File: src/rtl/atm_pkg.sv
`default_nettype none
// ============================================================================
//  Module      : atm_pkg
//  Description : Shared types and default widths for the ATM transaction
//                controller: FSM state encoding and transaction opcode.
//  Revision    : 1.0 - initial release
// ============================================================================
package atm_pkg;

    localparam int DEF_BAL_W = 8;   // default balance width
    localparam int DEF_AMT_W = 6;   // default switch amount/PIN width

    typedef enum logic [2:0] {
        ST_IDLE  = 3'd0,
        ST_PIN   = 3'd1,
        ST_READY = 3'd2,
        ST_EXEC  = 3'd3,
        ST_HOLD  = 3'd4,
        ST_LOCK  = 3'd5
    } state_t;

    typedef enum logic {
        OP_DEP = 1'b0,
        OP_WDR = 1'b1
    } op_t;

endpackage
`default_nettype wire

File: src/rtl/atm_txn_controller_hold_timer.sv
`default_nettype none
// ============================================================================
//  Module      : hold_timer
//  Description : Loadable down-counter that times how long a result is shown.
//                start loads HOLD_CYCLES; done is high during the last cycle
//                of the hold window (counter == 1).
//  Ports       : clk, reset (async, active-high), start (load), done
//  Revision    : 1.0 - initial release
// ============================================================================
module hold_timer #(
    parameter int HOLD_CYCLES = 50_000_000
) (
    input  logic clk,
    input  logic reset,
    input  logic start,
    output logic done
);

    localparam int          CNT_W  = $clog2(HOLD_CYCLES + 1);
    localparam logic [CNT_W-1:0] C_LOAD = CNT_W'(HOLD_CYCLES);
    localparam logic [CNT_W-1:0] C_ONE  = CNT_W'(1);

    logic [CNT_W-1:0] r_cnt;

    always_ff @(posedge clk or posedge reset) begin
        if (reset) begin
            r_cnt <= '0;
        end else if (start) begin
            r_cnt <= C_LOAD;
        end else if (r_cnt != '0) begin
            r_cnt <= r_cnt - C_ONE;
        end
    end

    // Loaded on the edge that enters HOLD, so the window is exactly
    // HOLD_CYCLES cycles when the FSM leaves on the cycle where count == 1.
    assign done = (r_cnt == C_ONE);

endmodule
`default_nettype wire

File: src/rtl/atm_txn_controller.sv
`default_nettype none
// ============================================================================
//  Module      : atm_txn_controller
//  Description : ATM transaction sequencer. Gates deposit/withdraw behind a
//                card-present and PIN check, owns the balance register,
//                enforces overflow / insufficient-funds / retry-lockout rules
//                and holds each result on the LEDs for HOLD_CYCLES cycles.
//  Ports       : clk, reset (async, active-high)
//                card_in, dep_req, wdr_req, sw[AMT_W]   - user inputs
//                balance[BAL_W]                         - to BCD display
//                led_ok, led_err, led_lock, ready       - status
//  Revision    : 1.0 - initial release
// ============================================================================
module atm_txn_controller
    import atm_pkg::*;
#(
    parameter int               BAL_W       = DEF_BAL_W,
    parameter int               AMT_W       = DEF_AMT_W,
    parameter logic [AMT_W-1:0] PIN         = 6'b101101,
    parameter int               MAX_TRIES   = 3,
    parameter int               HOLD_CYCLES = 50_000_000,
    parameter logic [BAL_W-1:0] INIT_BAL    = '0
) (
    input  logic             clk,
    input  logic             reset,
    input  logic             card_in,
    input  logic             dep_req,
    input  logic             wdr_req,
    input  logic [AMT_W-1:0] sw,
    output logic [BAL_W-1:0] balance,
    output logic             led_ok,
    output logic             led_err,
    output logic             led_lock,
    output logic             ready
);

    localparam int              TRY_W = $clog2(MAX_TRIES + 1);
    localparam int              PAD_W = BAL_W + 1 - AMT_W;
    localparam logic [TRY_W-1:0] C_MAX_TRIES = TRY_W'(MAX_TRIES);
    localparam logic [TRY_W-1:0] C_TRY_ONE   = TRY_W'(1);

    state_t           r_state, w_state_nxt;
    state_t           r_ret,   w_ret_nxt;
    op_t              r_op,    w_op_nxt;
    logic [AMT_W-1:0] r_amt,   w_amt_nxt;
    logic [BAL_W-1:0] r_bal,   w_bal_nxt;
    logic [TRY_W-1:0] r_tries, w_tries_nxt;
    logic             r_led_ok,  w_led_ok_nxt;
    logic             r_led_err, w_led_err_nxt;
    logic             w_start;
    logic             w_done;

    // Arithmetic carried one bit wider so the top bit flags carry/borrow.
    logic [BAL_W:0]   w_amt_ext;
    logic [BAL_W:0]   w_sum;
    logic [BAL_W:0]   w_diff;
    logic [TRY_W-1:0] w_tries_inc;

    assign w_amt_ext   = {{PAD_W{1'b0}}, r_amt};
    assign w_sum       = {1'b0, r_bal} + w_amt_ext;
    assign w_diff      = {1'b0, r_bal} - w_amt_ext;
    assign w_tries_inc = r_tries + C_TRY_ONE;

    hold_timer #(
        .HOLD_CYCLES (HOLD_CYCLES)
    ) u_hold_timer (
        .clk   (clk),
        .reset (reset),
        .start (w_start),
        .done  (w_done)
    );

    always_ff @(posedge clk or posedge reset) begin
        if (reset) begin
            r_state   <= ST_IDLE;
            r_ret     <= ST_IDLE;
            r_op      <= OP_DEP;
            r_amt     <= '0;
            r_bal     <= INIT_BAL;
            r_tries   <= '0;
            r_led_ok  <= 1'b0;
            r_led_err <= 1'b0;
        end else begin
            r_state   <= w_state_nxt;
            r_ret     <= w_ret_nxt;
            r_op      <= w_op_nxt;
            r_amt     <= w_amt_nxt;
            r_bal     <= w_bal_nxt;
            r_tries   <= w_tries_nxt;
            r_led_ok  <= w_led_ok_nxt;
            r_led_err <= w_led_err_nxt;
        end
    end

    always_comb begin
        w_state_nxt   = r_state;
        w_ret_nxt     = r_ret;
        w_op_nxt      = r_op;
        w_amt_nxt     = r_amt;
        w_bal_nxt     = r_bal;
        w_tries_nxt   = r_tries;
        w_led_ok_nxt  = r_led_ok;
        w_led_err_nxt = r_led_err;
        w_start       = 1'b0;

        case (r_state)
            ST_IDLE: begin
                if (card_in) w_state_nxt = ST_PIN;
            end

            ST_PIN: begin
                if (!card_in) begin
                    w_state_nxt = ST_IDLE;
                    w_tries_nxt = '0;
                end else if (dep_req || wdr_req) begin
                    if (sw == PIN) begin
                        w_state_nxt = ST_READY;
                        w_tries_nxt = '0;
                    end else begin
                        w_tries_nxt = w_tries_inc;
                        if (w_tries_inc == C_MAX_TRIES) begin
                            w_state_nxt = ST_LOCK;
                        end else begin
                            w_state_nxt   = ST_HOLD;
                            w_ret_nxt     = ST_PIN;
                            w_led_err_nxt = 1'b1;
                            w_start       = 1'b1;
                        end
                    end
                end
            end

            ST_READY: begin
                if (!card_in) begin
                    w_state_nxt = ST_IDLE;
                    w_tries_nxt = '0;
                end else if (dep_req && wdr_req) begin
                    w_state_nxt   = ST_HOLD;
                    w_ret_nxt     = ST_READY;
                    w_led_err_nxt = 1'b1;
                    w_start       = 1'b1;
                end else if (dep_req || wdr_req) begin
                    w_state_nxt = ST_EXEC;
                    w_op_nxt    = dep_req ? OP_DEP : OP_WDR;
                    w_amt_nxt   = sw;
                end
            end

            ST_EXEC: begin
                // Commit always happens; card removal only redirects the
                // next state and suppresses the result LEDs.
                if (r_op == OP_DEP) begin
                    if (!w_sum[BAL_W]) w_bal_nxt = w_sum[BAL_W-1:0];
                end else begin
                    if (!w_diff[BAL_W]) w_bal_nxt = w_diff[BAL_W-1:0];
                end
                if (card_in) begin
                    w_state_nxt   = ST_HOLD;
                    w_ret_nxt     = ST_READY;
                    w_start       = 1'b1;
                    w_led_ok_nxt  = (r_op == OP_DEP) ? !w_sum[BAL_W] : !w_diff[BAL_W];
                    w_led_err_nxt = (r_op == OP_DEP) ?  w_sum[BAL_W] :  w_diff[BAL_W];
                end else begin
                    w_state_nxt = ST_IDLE;
                    w_tries_nxt = '0;
                end
            end

            ST_HOLD: begin
                if (!card_in) begin
                    w_state_nxt   = ST_IDLE;
                    w_tries_nxt   = '0;
                    w_led_ok_nxt  = 1'b0;
                    w_led_err_nxt = 1'b0;
                end else if (w_done) begin
                    w_state_nxt   = r_ret;
                    w_led_ok_nxt  = 1'b0;
                    w_led_err_nxt = 1'b0;
                end
            end

            ST_LOCK: begin
                // Terminal until reset.
            end

            default: begin
                w_state_nxt   = ST_IDLE;
                w_led_ok_nxt  = 1'b0;
                w_led_err_nxt = 1'b0;
            end
        endcase
    end

    assign balance  = r_bal;
    assign led_ok   = r_led_ok;
    assign led_err  = r_led_err;
    assign led_lock = (r_state == ST_LOCK);
    assign ready    = (r_state == ST_READY);

endmodule
`default_nettype wire

File: config.mk
export PLATFORM = asap7
export DESIGN_NAME = atm_txn_controller
export DESIGN_NICKNAME = d
export VERILOG_FILES = /design/src/rtl/atm_pkg.sv /design/src/rtl/atm_txn_controller_hold_timer.sv /design/src/rtl/atm_txn_controller.sv
export SDC_FILE = /design/constraint.sdc
export NUM_CORES = 1
export LEC_CHECK = 0
export BUFFER_PORTS_ARGS = -buffer_cell BUFx2_ASAP7_75t_R
export CAP_MARGIN = 20
export CORE_ASPECT_RATIO = 1.4
export CORE_MARGIN = 3
export CORE_UTILIZATION = 40
export CORNER = WC
export CTS_CLUSTER_DIAMETER = 8
export DETAILED_ROUTE_END_ITERATION = 8
export GPL_TIMING_DRIVEN = 0
export MAX_ROUTING_LAYER = M5
export PLACE_DENSITY = 0.65
export SYNTH_ARGS = -nofsm -noshare
export SYNTH_HDL_FRONTEND = slang
export SYNTH_HIERARCHICAL = 1
export SYNTH_MINIMUM_KEEP_SIZE = 0
export SYNTH_SLANG_ARGS = --single-unit
File: constraint.sdc
# times in ps, capacitances in fF
create_clock -name clk -period 770 [get_ports clk]
set_input_delay 38.5 -clock clk [delete_from_list [all_inputs] [get_ports clk]]
set_output_delay 38.5 -clock clk [all_outputs]
set_load 2 [all_outputs]
==> reports/summary.md, run 1 <==
Clock tree synthesis inserted a total of 5 buffers. The filler cells instantiated in the layout total 675. The global routing usage on M3 is 0.0932. The netlist uses 47 different library cells. The die width came out at 15.7 um. After clock tree synthesis, the repair step resized 0 gates. In this run the critical register-to-register path is launched from r_state[0]$_DFFE_PP0P_. TritonCTS built the clock tree. Along the worst path, the maximum fanout reaches 10.

Endpoint of the lowest-slack register-to-register path: u_hold_timer/r_cnt[8]$_DFFE_PP0P_. For the final database, setup skew stands at 7.88 ps. The first global-routing pass estimated 1710 um of wire. At the pin with the least slew margin, the transition time is 135 ps.

Peak-usage layer in the global routing report: M3. The all-layer global routing usage came out at 0.0532. Dividing the detail-routed via count by the number of cells gives 6.60. The critical path is of the flip-flop to flip-flop type.

The launch point of the critical path is r_state[0]$_DFFE_PP0P_. The final layout contains routed wiring with a total length of 1060 um. After the last flow step, the layout net total stands at 490. The post-synthesis async set-or-reset flop share was 1.00; the synthesized netlist cell count was 385.

The HPWL after detailed placement is 814 um. The M4 routing resource usage after global routing is 0.00726. The clock root buffer master is BUFx4. On the worst path, the slowest cell contributes a delay of 109 ps. Detailed routing placed a total of 590 um of wire on M3. The category of the worst setup path capture point is a flip-flop. For this run, the leading register cell type out of synthesis is DFFASRHQNx1. The logic depth of the worst setup path including buffers is 11, and the total buffers and inverters traversed by the critical path is 4. The tools report the final core utilization as 0.481. The cell family with the largest share of critical-path delay is simple AND/OR/NAND/NOR gates. In the routed design, unresolved DRC markers number 0. Summed over all cells, the static leakage comes to 653 nW. After clock tree synthesis, the clock-pin slew on the worst setup and hold paths is 42 ps. The area share of the largest cell type after synthesis was 0.358.

The sequential cells in the finished layout cover a total of 19.0 sq um. Max-cap violations in this run came to 0. The initialized floorplan defines 49 standard-cell rows. Dividing the synthesized area by the synthesized cell count gives 0.138 sq um.

Setup violations remaining at the end of the flow were counted as 0. Summed over all layers, the global routing overflow is 0. The number of pins exceeding their max-slew limit in the final report was 0; the area of combinational cells with multiple inputs was 29.8 sq um.

By area the synthesized netlist is led by DFFASRHQNx1 36%, NAND2x1 6.1%, OA21x2 5.4%, AND3x1 4.1%, AO21x1 3.6%. The run gives 19 as the pin count of the biggest net entering global routing. Element type at the critical path start: a flip-flop. The flow ran to the end, and the final reports show no timing, DRC or antenna violations.

For the worst-skew pair, the clock arrives at the later sink with an insertion delay of 84 ps. The warning count from the yosys run is 33, and the number of diodes added for antenna fixing is 0. The critical path goes through BUFx3 > NAND2x1 > NAND2x1 > OR4x1 > INVx1 > INVx1 > AND3x1 > NAND3x2 > BUFx4f > AND3x1 > OA21x2.

The initial standard-cell utilization of the core is 0.415, and the hold violation total from the final report is 0. STA puts the critical path data required time at 824 ps. The maximum clock insertion buffer count was 2. The total via count after detailed routing is 3773, and the cell area after technology mapping is 53.0 sq um. For the number of clock sinks seen by CTS, the log shows 50. The floorplan core area was 128 sq um. The post-synthesis sequential area ratio came out at 0.358.

The relative slew slack is 0.577, and the number of levels the H-tree was split into is 2. In this run the remaining antenna-violating nets after routing total 0. The number of global-route vias before repair is 3549. The number of flip-flops and latches in the synthesized netlist was 50.

The worst path needs 694 ps of the cycle, external delays included. For the routed length on M4, the log shows 58 um. Data arrives at the worst endpoint at 748 ps. The fraction of the cycle the final worst path needs works out to 0.901. The master of the slowest instance on the critical path is DFFASRHQNx1. The tools report the area of the die as 309 sq um. The synthesized design spends more area on one cell type than any other, namely DFFASRHQNx1. At the end of routability-driven placement, the weighted congestion stood at 0.560. For this run, the detailed router's first-pass iteration total came to 2. The peak clock frequency supported by timing came out at 1440 MHz.

The min-delay analysis places its worst path in the category primary input to async pin. For this design the top-level I/O count stands at 23. The height of the die works out to 19.6 um. The logs give 0.0843 for the fraction of M2 tracks used by global routing and 0.00198 V for the peak ir drop on the vdd network. Initial DRC count: 65. In the final routing, the length of wire on M2 measures 380 um. Power per cell area: 5550 nW/um^2.

Proportion of layout cells with a drive suffix above 1: 0.331. The worst register-to-register path has a depth of 11. In the final timing run, aggregate negative setup slack is 0 ps. Setup repair after global routing left no endpoint under its margin.

Setup slack on the worst reg-to-reg path comes out at 76 ps. The average wire length per cell after detail routing came out at 1.84 um. Following the worst setup path forward leads to its endpoint at u_hold_timer/r_cnt[8]$_DFFE_PP0P_. Port buffer count: 21.

Compared with the post-synthesis result, the final layout area differs by 16.1%. For the total power consumption of the routed design, the log shows 0.000342 W.
metrics by stage:
step	setup WS, ps	area [sq um]	hold WS [ps]	cells
2_1_floorplan	166	55.1	30.6	433
3_3_place_gp	86.3	59.5	68.0	552
3_5_place_dp	87.3	60.1	63.2	555
4_1_cts	77.7	61.6	5.56	572
5_1_grt	53.5	61.6	5.90	572
6_report	76.3	61.6	6.56	572
how the worst min path moves through the flow:
stage,startpoint,to,slack [ps],cells after the start
final,reset,balance[4]$_DFFE_PP0P_,7,3
after global routing,reset,balance[4]$_DFFE_PP0P_,6,3
after CTS,reset,balance[4]$_DFFE_PP0P_,6,3
after detailed placement,reset,u_hold_timer/r_cnt[16]$_DFFE_PP0P_,63,2
after global placement,dep_req,r_op$_DFFE_PP0P_,68,2
after floorplan,dep_req,r_op$_DFFE_PP0P_,31,1
metal layers:
metal	up-vias	share of wire
M7	-	0
M6	0	0
M5	0	0.024
M4	19	0.055
M3	148	0.56
M2	2143	0.36
M1	1463	-
power by group:
part	switching, W	leakage, nW	internal, W
registers	0.0000201	125	0.0000806
clock network	0.0000180	11.6	0.0000127
logic	0.000102	517	0.000108
cells by family (layout without fill, tap and decap cells):
family,after synthesis,count (layout),share of synthesized area
other,2,50,0.00165
xor gates and xnor gates,11,11,0.0344
and+or+nand+nor,155,155,0.293
adders and majority gates,11,11,0.0327
AOI/OAI and AO/OA,96,96,0.202
buffers and inverters,60,101,0.0789
DFF,50,50,0.358
Yosys cell counts, types with 6 or more instances:
cell and n:
AND4x2 6, AND3x1 25, AO21x1 22, OAI21x1 9, DFFASRHQNx1 50, NAND2x1 37, AO21x2 7, BUFx3 6
BUFx6f 6, OR3x1 8, INVx1 33, AND4x1 15, NOR2x1 16, AOI21x1 15, MAJx2 7, AND5x1 8
OA21x2 28, AND2x2 19
worst register-to-register path: stages, from the launching register on:
cell	delay, ps
DFFASRHQNx1	109
BUFx3	53
NAND2x1	51
NAND2x1	21
OR4x1	79
INVx1	60
INVx1	64
AND3x1	56
NAND3x2	48
BUFx4f	49
AND3x1	41
OA21x2	31
registers in the layout, indices dropped and copies added, names as in the netlist:
register	count
u_hold_timer/r_cnt	26
balance	8
r_amt	6
r_state	3
r_ret	2
r_tries	2
led_err	1
led_ok	1
r_op	1
layout by cell type, fill, tap and decap left out, types with 5 or more instances in the layout:
cell type     n
INVx1        32
AOI21x1      15
AO21x1       22
AND2x2       19
OAI21x1       9
OA21x2       28
INVx2         6
DFFASRHQNx1  50
BUFx6f        8
OR4x1         5
TIEHIx1      50
AND4x1       15
AND4x2        6
NOR2x1       16
MAJx2         7
BUFx4         5
AND3x1       25
BUFx3         6
AO21x2        7
AND5x1        8
NAND2x1      37
BUFx2        37
OR3x1         8
final cells by class:
type	count	area share
multi-input cells	273	0.484
flip-flops and latches	50	0.308
repair buffers	35	0.0469
well taps	98	0.0464
plain buffers	21	0.0386
tie cells	50	0.0355
inverters	39	0.0296
clock buffers	6	0.0111
repair_timing:
action,CTS,global route
setup buffers,0,0
hold endpoints to repair,22,0
hold buffers,11,0
(Power assumes the default switching activity.)
==> run 2: changes to the inputs <==
--- a/config.mk
+++ b/config.mk
@@ -14,6 +14,7 @@
 export CTS_CLUSTER_DIAMETER = 8
 export DETAILED_ROUTE_END_ITERATION = 8
 export GPL_TIMING_DRIVEN = 0
+export HOLD_SLACK_MARGIN = 12.0
 export MAX_ROUTING_LAYER = M5
 export PLACE_DENSITY = 0.65
 export SYNTH_ARGS = -nofsm -noshare
==> run 2 against run 1 <==
- via count up 0.32%
- clock power hardly changed
- maximum frequency rose by 0.26%
- count of clock-buffer cells in the layout stayed put
- core utilization increased by 0.23 points
- sequential share of layout area decreased by 0.15 points
- flip-flop and latch count unchanged
- first-iteration DRC count increased by 29%
- routed wire length up 0.28%
- global-route usage barely moved
==> reports/summary.md, run 2 (same netlist as run 1, synthesis figures left out) <==
The number of buffers and inverters on the critical path is 4. The run gives 0 as the count of nets left with antenna violations after detail routing. The signal on the critical path passes through BUFx3 > NAND2x1 > NAND2x1 > OR4x1 > INVx1 > INVx1 > AND3x1 > NAND3x2 > BUFx4f > AND3x1 > OA21x2. The run finished with clean final reports.

The tools report the total wire length after detailed routing as 1060 um. The clock net in this run drives a total of 50 sinks. The worst setup path is launched from a flip-flop.

Setup violations remaining at the end of the flow were counted as 0. The fraction of the cycle the final worst path needs is 0.899, and the final core utilization is 0.484. Launch point of the critical path: r_state[0]$_DFFE_PP0P_. The tools report the final weighted congestion in routability-driven placement as 0.560.

Setup repair after global routing left no endpoint under its margin. The register with the most flip-flops in the layout has 26 of them. Proportion of layout cells with a drive suffix above 1: 0.337. The worst setup path is of the flip-flop to flip-flop kind. The switching share of power is 0.409. The library cells used most frequently in the layout, excluding fill and tap cells, are 50 x DFFASRHQNx1, 50 x TIEHIx1, 41 x BUFx2, 37 x NAND2x1, 32 x INVx1. Summed over all failing endpoints, the final setup total negative slack is 0 ps. The run gives 824 ps as the required time of the worst setup path.

Dividing the detail-routed wire length by the instance count gives 1.84 um. Along the worst path, the maximum fanout reaches 10. The logs give 2 for the maximum clock insertion buffer count and 1720 um for the wire length of the first global-routing pass. The number of global-route vias before repair is 3593, and the area occupied by registers is 19.0 sq um. Across all register-to-register paths, the minimum setup slack is 78 ps.

From synthesis to final layout, the design area changed by 16.7%. The post-route clock skew was 7.65 ps. At the later pin of the worst-skew pair, clock insertion delay measures 84 ps. The total via count after detailed routing is 3785. The routed design could run at a clock period as short as 692 ps. At the worst endpoint, the arrival time is 746 ps. The run gives 0.0842 as the fraction of M2 tracks used by global routing. Number of levels the H-tree was split into: 2. The total overflow left after global routing is 0. Class of the tightest hold or removal check: primary input to flip-flop. After legalization and detailed placement, the total HPWL measured 814 um. In this run, CTS created clock tree buffers numbering 5.

The pre-antenna-repair detailed-routing pass consisted of 4 iterations. In this run the power spent charging and discharging nets is 0.000140 W. The transition time at the pin with the least slew margin is 136 ps, and the area of combinational cells with multiple inputs is 29.8 sq um. The power per cell area works out to 5530 nW/um^2. Across the VDD grid, the largest voltage drop is 0.00199 V. After detailed routing, the number of remaining DRC violations is 0.

The largest stage delay on the critical path came out at 109 ps. Row generation in the floorplan step produced 49 rows. The tools report the all-layer global routing usage as 0.0535. For the worst flop-to-flop path, the logic depth is 11. The layout has 673 filler cells.

The global routing usage on M3 is 0.0943, and the leakage power total is 657 nW. The post-CTS setup buffer count is 0. The master of the slowest instance on the critical path was DFFASRHQNx1. Across the run, the number of max-cap violations was 0. Initial standard-cell utilization of the core: 0.415.

The run gives 0 as the hold violation total from the final report. For this design the top-level I/O count stands at 23. The share of total power in combinational logic was 0.616. The startpoint identified for the worst register-to-register timing path is r_state[0]$_DFFE_PP0P_.

The region available for standard cell placement spans 128 sq um. For this run, the top clock speed supported by timing is 1450 MHz. The area of the die is 309 sq um, and the CTS clock-pin slew for the worst setup and hold paths is 41 ps. The run gives 0.295 as the proportion of power drawn by flip-flops and latches. The tools report the relative contribution of the clock network to total power as 0.089.

After global routing, the most crowded layer is M3. The pin count of the biggest net entering global routing was 19; the die width was 15.7 um. The worst setup path is captured at a flip-flop. The internal power of the cells totals 0.000201 W.

The relative slew slack came out at 0.576. TritonCTS built the clock tree. The largest register by flop count is u_hold_timer/r_cnt.

The repair_antennas step left the layout with diodes totalling 0. After detailed routing, the number of vias per cell comes to 6.57. The cell family contributing the most delay on the critical path is simple AND/OR/NAND/NOR gates.

The logic depth of the worst setup path including buffers came out at 11. The M4 routing resource usage after global routing was 0.00726. After the last flow step, the layout net total stands at 494.

Following the worst setup path forward leads to its endpoint at u_hold_timer/r_cnt[8]$_DFFE_PP0P_. The clock root buffer master was BUFx4. The floorplan step set the die height to 19.6 um. In this run, the number of DRC markers left after iteration 0 of detailed routing was 84. Port buffering added 21 buffers. The run gives 0 as the number of pins exceeding their max-slew limit in the final report.

In this run the critical register-to-register path is captured at u_hold_timer/r_cnt[8]$_DFFE_PP0P_.
run 2: how the worst min path moves through the flow:
stage / start / to / slack, ps / depth (start not counted)
after global placement: dep_req / r_op$_DFFE_PP0P_ / 68 / 2
after global routing: sw[0] / r_amt[0]$_DFFE_PP0P_ / 13 / 3
final: wdr_req / r_op$_DFFE_PP0P_ / 14 / 4
after floorplan: dep_req / r_op$_DFFE_PP0P_ / 31 / 1
after detailed placement: reset / u_hold_timer/r_cnt[16]$_DFFE_PP0P_ / 63 / 2
after CTS: wdr_req / r_op$_DFFE_PP0P_ / 13 / 4
run 2: layout make-up:
| class | count | share of cell area |
|---|---|---|
| Timing Repair Buffer | 39 | 0.0514 |
| Tap cell | 98 | 0.0462 |
| Sequential cell | 50 | 0.306 |
| Clock buffer | 6 | 0.0111 |
| Inverter | 39 | 0.0295 |
| Tie cell | 50 | 0.0354 |
| Buffer | 21 | 0.0384 |
| Multi-Input combinational cell | 273 | 0.482 |
run 2: power by group through the flow:
stage	logic (W)	clock network, W	registers (W)
2_1_floorplan	0.000185	0	0.000100
3_3_place_gp	0.000207	0	0.000102
3_5_place_dp	0.000210	0	0.000102
4_1_cts	0.000212	0.0000312	0.000101
5_1_grt	0.000221	0.0000327	0.000102
6_report	0.000211	0.0000306	0.000101
run 2: what timing repair did:
item,CTS,global route
gates resized for setup,0,0
hold buffers,15,0
hold endpoints to repair,22,0
run 2: stage by stage:
stage	std cells	instance area [sq um]	hold WS [ps]	total power, W	setup WS, ps
after floorplan	433	55.1	30.6	0.000285	166
after global placement	552	59.5	68.0	0.000310	86.3
after detailed placement	555	60.1	63.2	0.000312	87.3
after CTS	576	61.8	13.2	0.000344	77.7
after global routing	576	61.8	12.6	0.000356	53.5
final	576	61.8	14.4	0.000342	78.1
run 2: routing by layer:
layer  wire length (um)  share of wire
M5                   25          0.024
M3                  595           0.56
M7                    0              0
M4                   54          0.051
M2                  384           0.36
M6                    0              0
run 2: worst min-delay path, cell delays in order:
cell	delay [ps]
BUFx2	31
AOI21x1	18
AOI21x1	13
BUFx2	27
==> run 3: changes to the inputs <==
--- a/config.mk
+++ b/config.mk
@@ -13,10 +13,12 @@
 export CORNER = WC
 export CTS_CLUSTER_DIAMETER = 8
 export DETAILED_ROUTE_END_ITERATION = 8
+export GPL_ROUTABILITY_DRIVEN = 1
 export GPL_TIMING_DRIVEN = 0
 export HOLD_SLACK_MARGIN = 12.0
 export MAX_ROUTING_LAYER = M5
 export PLACE_DENSITY = 0.65
+export SKIP_LAST_GASP = 1
 export SYNTH_ARGS = -nofsm -noshare
 export SYNTH_HDL_FRONTEND = slang
 export SYNTH_HIERARCHICAL = 1
==> constraint.sdc (replaced) <==
# times in ps, capacitances in fF
create_clock -name clk -period 845 [get_ports clk]
set_input_delay 42.25 -clock clk [delete_from_list [all_inputs] [get_ports clk]]
set_output_delay 42.25 -clock clk [all_outputs]
set_load 2 [all_outputs]
==> run 3 against run 2 <==
- count of clock-buffer cells in the layout is the same
- non-clock buffer count decreased by 1
- first-iteration DRC count decreased by 19%
- routed wire length up 0.19%
- sequential power down 9%
- clock skew is 0.51 ps higher
- critical endpoint unchanged
- highest routed layer unchanged
==> reports/summary.md, run 3 (same netlist as run 1, synthesis figures left out) <==
Measured in cells, the most critical reg-to-reg path has a length of 11. The die width came out at 15.7 um. The tools report the register-to-register setup slack as 152 ps. The first global-routing pass estimated 1710 um of wire.

Counting every sink on the clock net gives 50. After detailed routing, the M4 layer carries 56 um of wire. Launch instance of the worst min-delay path: sw[5]. STA classifies the critical path startpoint as a flip-flop. The tools report the hold violation total from the final report as 0.

Setup repair after global routing left no endpoint under its margin. The floorplan core area is 128 sq um, and the transition time at the pin with the least slew margin is 135 ps. The average wire length per cell after detail routing came out at 1.84 um. The tools report the number of pins exceeding their max-slew limit in the final report as 0. Summed over all cells, the static leakage comes to 656 nW. The all-layer global routing usage is 0.0532, and the vias per cell is 6.58.

VDD sags by at most 0.00181 V. After the first detailed-routing iteration, the DRC count stood at 68. The count of nets left with antenna violations after detail routing is 0, and the largest stage delay on the critical path is 109 ps. The post-route clock skew was 8.16 ps; the initial standard-cell utilization of the core was 0.415. Setup slack closes at 152 ps.

The endpoint of the worst hold-timing path is r_amt[5]$_DFFE_PP0P_. The total wire length after detailed routing is 1060 um. The number of clock buffers added by TritonCTS is 5. The pin count of the biggest net entering global routing is 19, and the flip-flop count of the largest register, all copies and words added is 26. The run gives 0.578 as the relative slew slack.

Total buffers and inverters traversed by the critical path: 4. The logs give 0 ps for the post-route setup TNS and 309 sq um for the area of the die. CTS clock-pin slew for the worst setup and hold paths: 42 ps.

The fraction of the cycle the final worst path needs came out at 0.820. The data arrival time of the critical path is 747 ps. Routability-driven placement finished with a final weighted congestion of 0.560. The logs give 575 for the number of standard cells in the layout, taps in and fillers out and 899 ps for the required time of the worst setup path. Power spread over the standard cell area amounts to 5050 nW/um^2. At the end of the flow, the number of nets in the layout was 493.

Peak clock frequency supported by timing: 1440 MHz. For the first-pass iteration count of the detailed router, the log shows 2. TritonCTS built the clock tree. The tools report the post-CTS setup buffer count as 0. The critical path goes through BUFx3 > NAND2x1 > NAND2x1 > OR4x1 > INVx1 > INVx1 > AND3x1 > NAND3x2 > BUFx4f > AND3x1 > OA21x2. Proportion of layout cells with a drive suffix above 1: 0.335. Reg-to-reg critical path startpoint: r_state[0]$_DFFE_PP0P_. The tightest hold path in the finished design has a slack of 15.6 ps.

The worst hold path passes through 3 cells. The clock root buffer master is BUFx4. In this run the vertical extent of the chip is 19.6 um. Max-cap violations in this run came to 0.

Counting flops per register, the top entry is u_hold_timer/r_cnt. The number of global-route vias before repair was 3556. The endpoint of the lowest-slack register-to-register path is u_hold_timer/r_cnt[8]$_DFFE_PP0P_. The worst setup path is of the flip-flop to flip-flop kind.

The cell count after placement is 555, and the count of cells resized by post-cts repair is 0. Setup violations remaining at the end of the flow were counted as 0. The master of the slowest instance on the critical path was DFFASRHQNx1. The tools report the maximum clock insertion buffer count as 2. The M2 wire length came out at 383 um.

Cell family with the largest share of critical-path delay: simple AND/OR/NAND/NOR gates. The later pin in the worst-skew pair is clocked with a latency of 85 ps. Detailed routing inserted a total of 3783 vias. The minimum clock period after layout is 693 ps, and the number of placement rows is 49. The clock tree synthesis step divided the H-tree into 2 levels.

Number of diodes added for antenna fixing: 0. For the number of top-level pins, the log shows 23. The maximum fanout encountered on the critical timing path was 10. The port buffer count was 21. Class of the tightest hold or removal check: primary input to flip-flop. The library cells used most frequently in the layout, excluding fill and tap cells, are 50 x DFFASRHQNx1, 50 x TIEHIx1, 40 x BUFx2, 37 x NAND2x1, 32 x INVx1.

At the placement stage, the worst setup path has a slack of 162 ps. The tools report the HPWL after detailed placement as 814 um. Category of the worst setup path capture point: a flip-flop.

The total overflow left after global routing is 0. The growth of design area from synthesis to finish is 16.5%, and the count of unresolved DRC violations after routing is 0. The wire length on M3 is 599 um. The run finished with clean final reports.
==> run 3: changes by cell type in the layout (fill, tap and decap cells not counted), sizes merged <==
cell,before,now
BUF,66,65
==> run 3: layer usage <==
metal,up-vias,global-route usage,share of wire
M1,1470,-,-
M2,2156,0.0843,0.36
M3,138,0.0933,0.57
M4,19,0.00726,0.053
M5,0,0.0105,0.020
M6,0,-,0
M7,-,-,0
==> run 3: worst max path at each step <==
stage / startpoint / endpoint / cells after the start
after detailed placement: r_state[0]$_DFFE_PP0P_ / u_hold_timer/r_cnt[8]$_DFFE_PP0P_ / 11
after global placement: r_state[0]$_DFFE_PP0P_ / u_hold_timer/r_cnt[8]$_DFFE_PP0P_ / 11
after CTS: r_state[0]$_DFFE_PP0P_ / u_hold_timer/r_cnt[8]$_DFFE_PP0P_ / 11
final: r_state[0]$_DFFE_PP0P_ / u_hold_timer/r_cnt[8]$_DFFE_PP0P_ / 11
after global routing: r_state[0]$_DFFE_PP0P_ / u_hold_timer/r_cnt[8]$_DFFE_PP0P_ / 11
after floorplan: r_state[0]$_DFFE_PP0P_ / u_hold_timer/r_cnt[8]$_DFFE_PP0P_ / 11
==> run 3: final cells by class <==
type,instances,area (sq um)
buffer,21,2.38
clock buffer,6,0.685
fill,672,66.1
inverter,39,1.82
multi-input combinational,273,29.8
sequential,50,19.0
tap,98,2.86
tie,50,2.19
timing repair buffer,38,3.11
==> run 3: tightest hold or removal path, delay by kind of cell <==
kind,cells,cell delay (ps)
compound gates,1,35
buf+inv,2,52
==> run 3: timing repair <==
action | in CTS | in global routing
hold buffers | 12 | 2
endpoints found under the hold margin | 22 | 2
endpoints found under the setup margin | 0 | 0
==> run 3: power by group <==
part           switching, W  internal [W]
combinational     0.0000930     0.0000984
sequential        0.0000184     0.0000734
clock             0.0000164     0.0000115
total              0.000128      0.000183
==> run 3: per-stage QoR <==
step           total power (W)   util  cell area (sq um)
6_report              0.000312  0.483               61.8
5_1_grt               0.000325  0.483               61.8
4_1_cts               0.000313  0.482               61.6
3_5_place_dp          0.000284  0.470               60.1
3_3_place_gp          0.000282  0.465               59.5
2_1_floorplan         0.000260      -               55.1
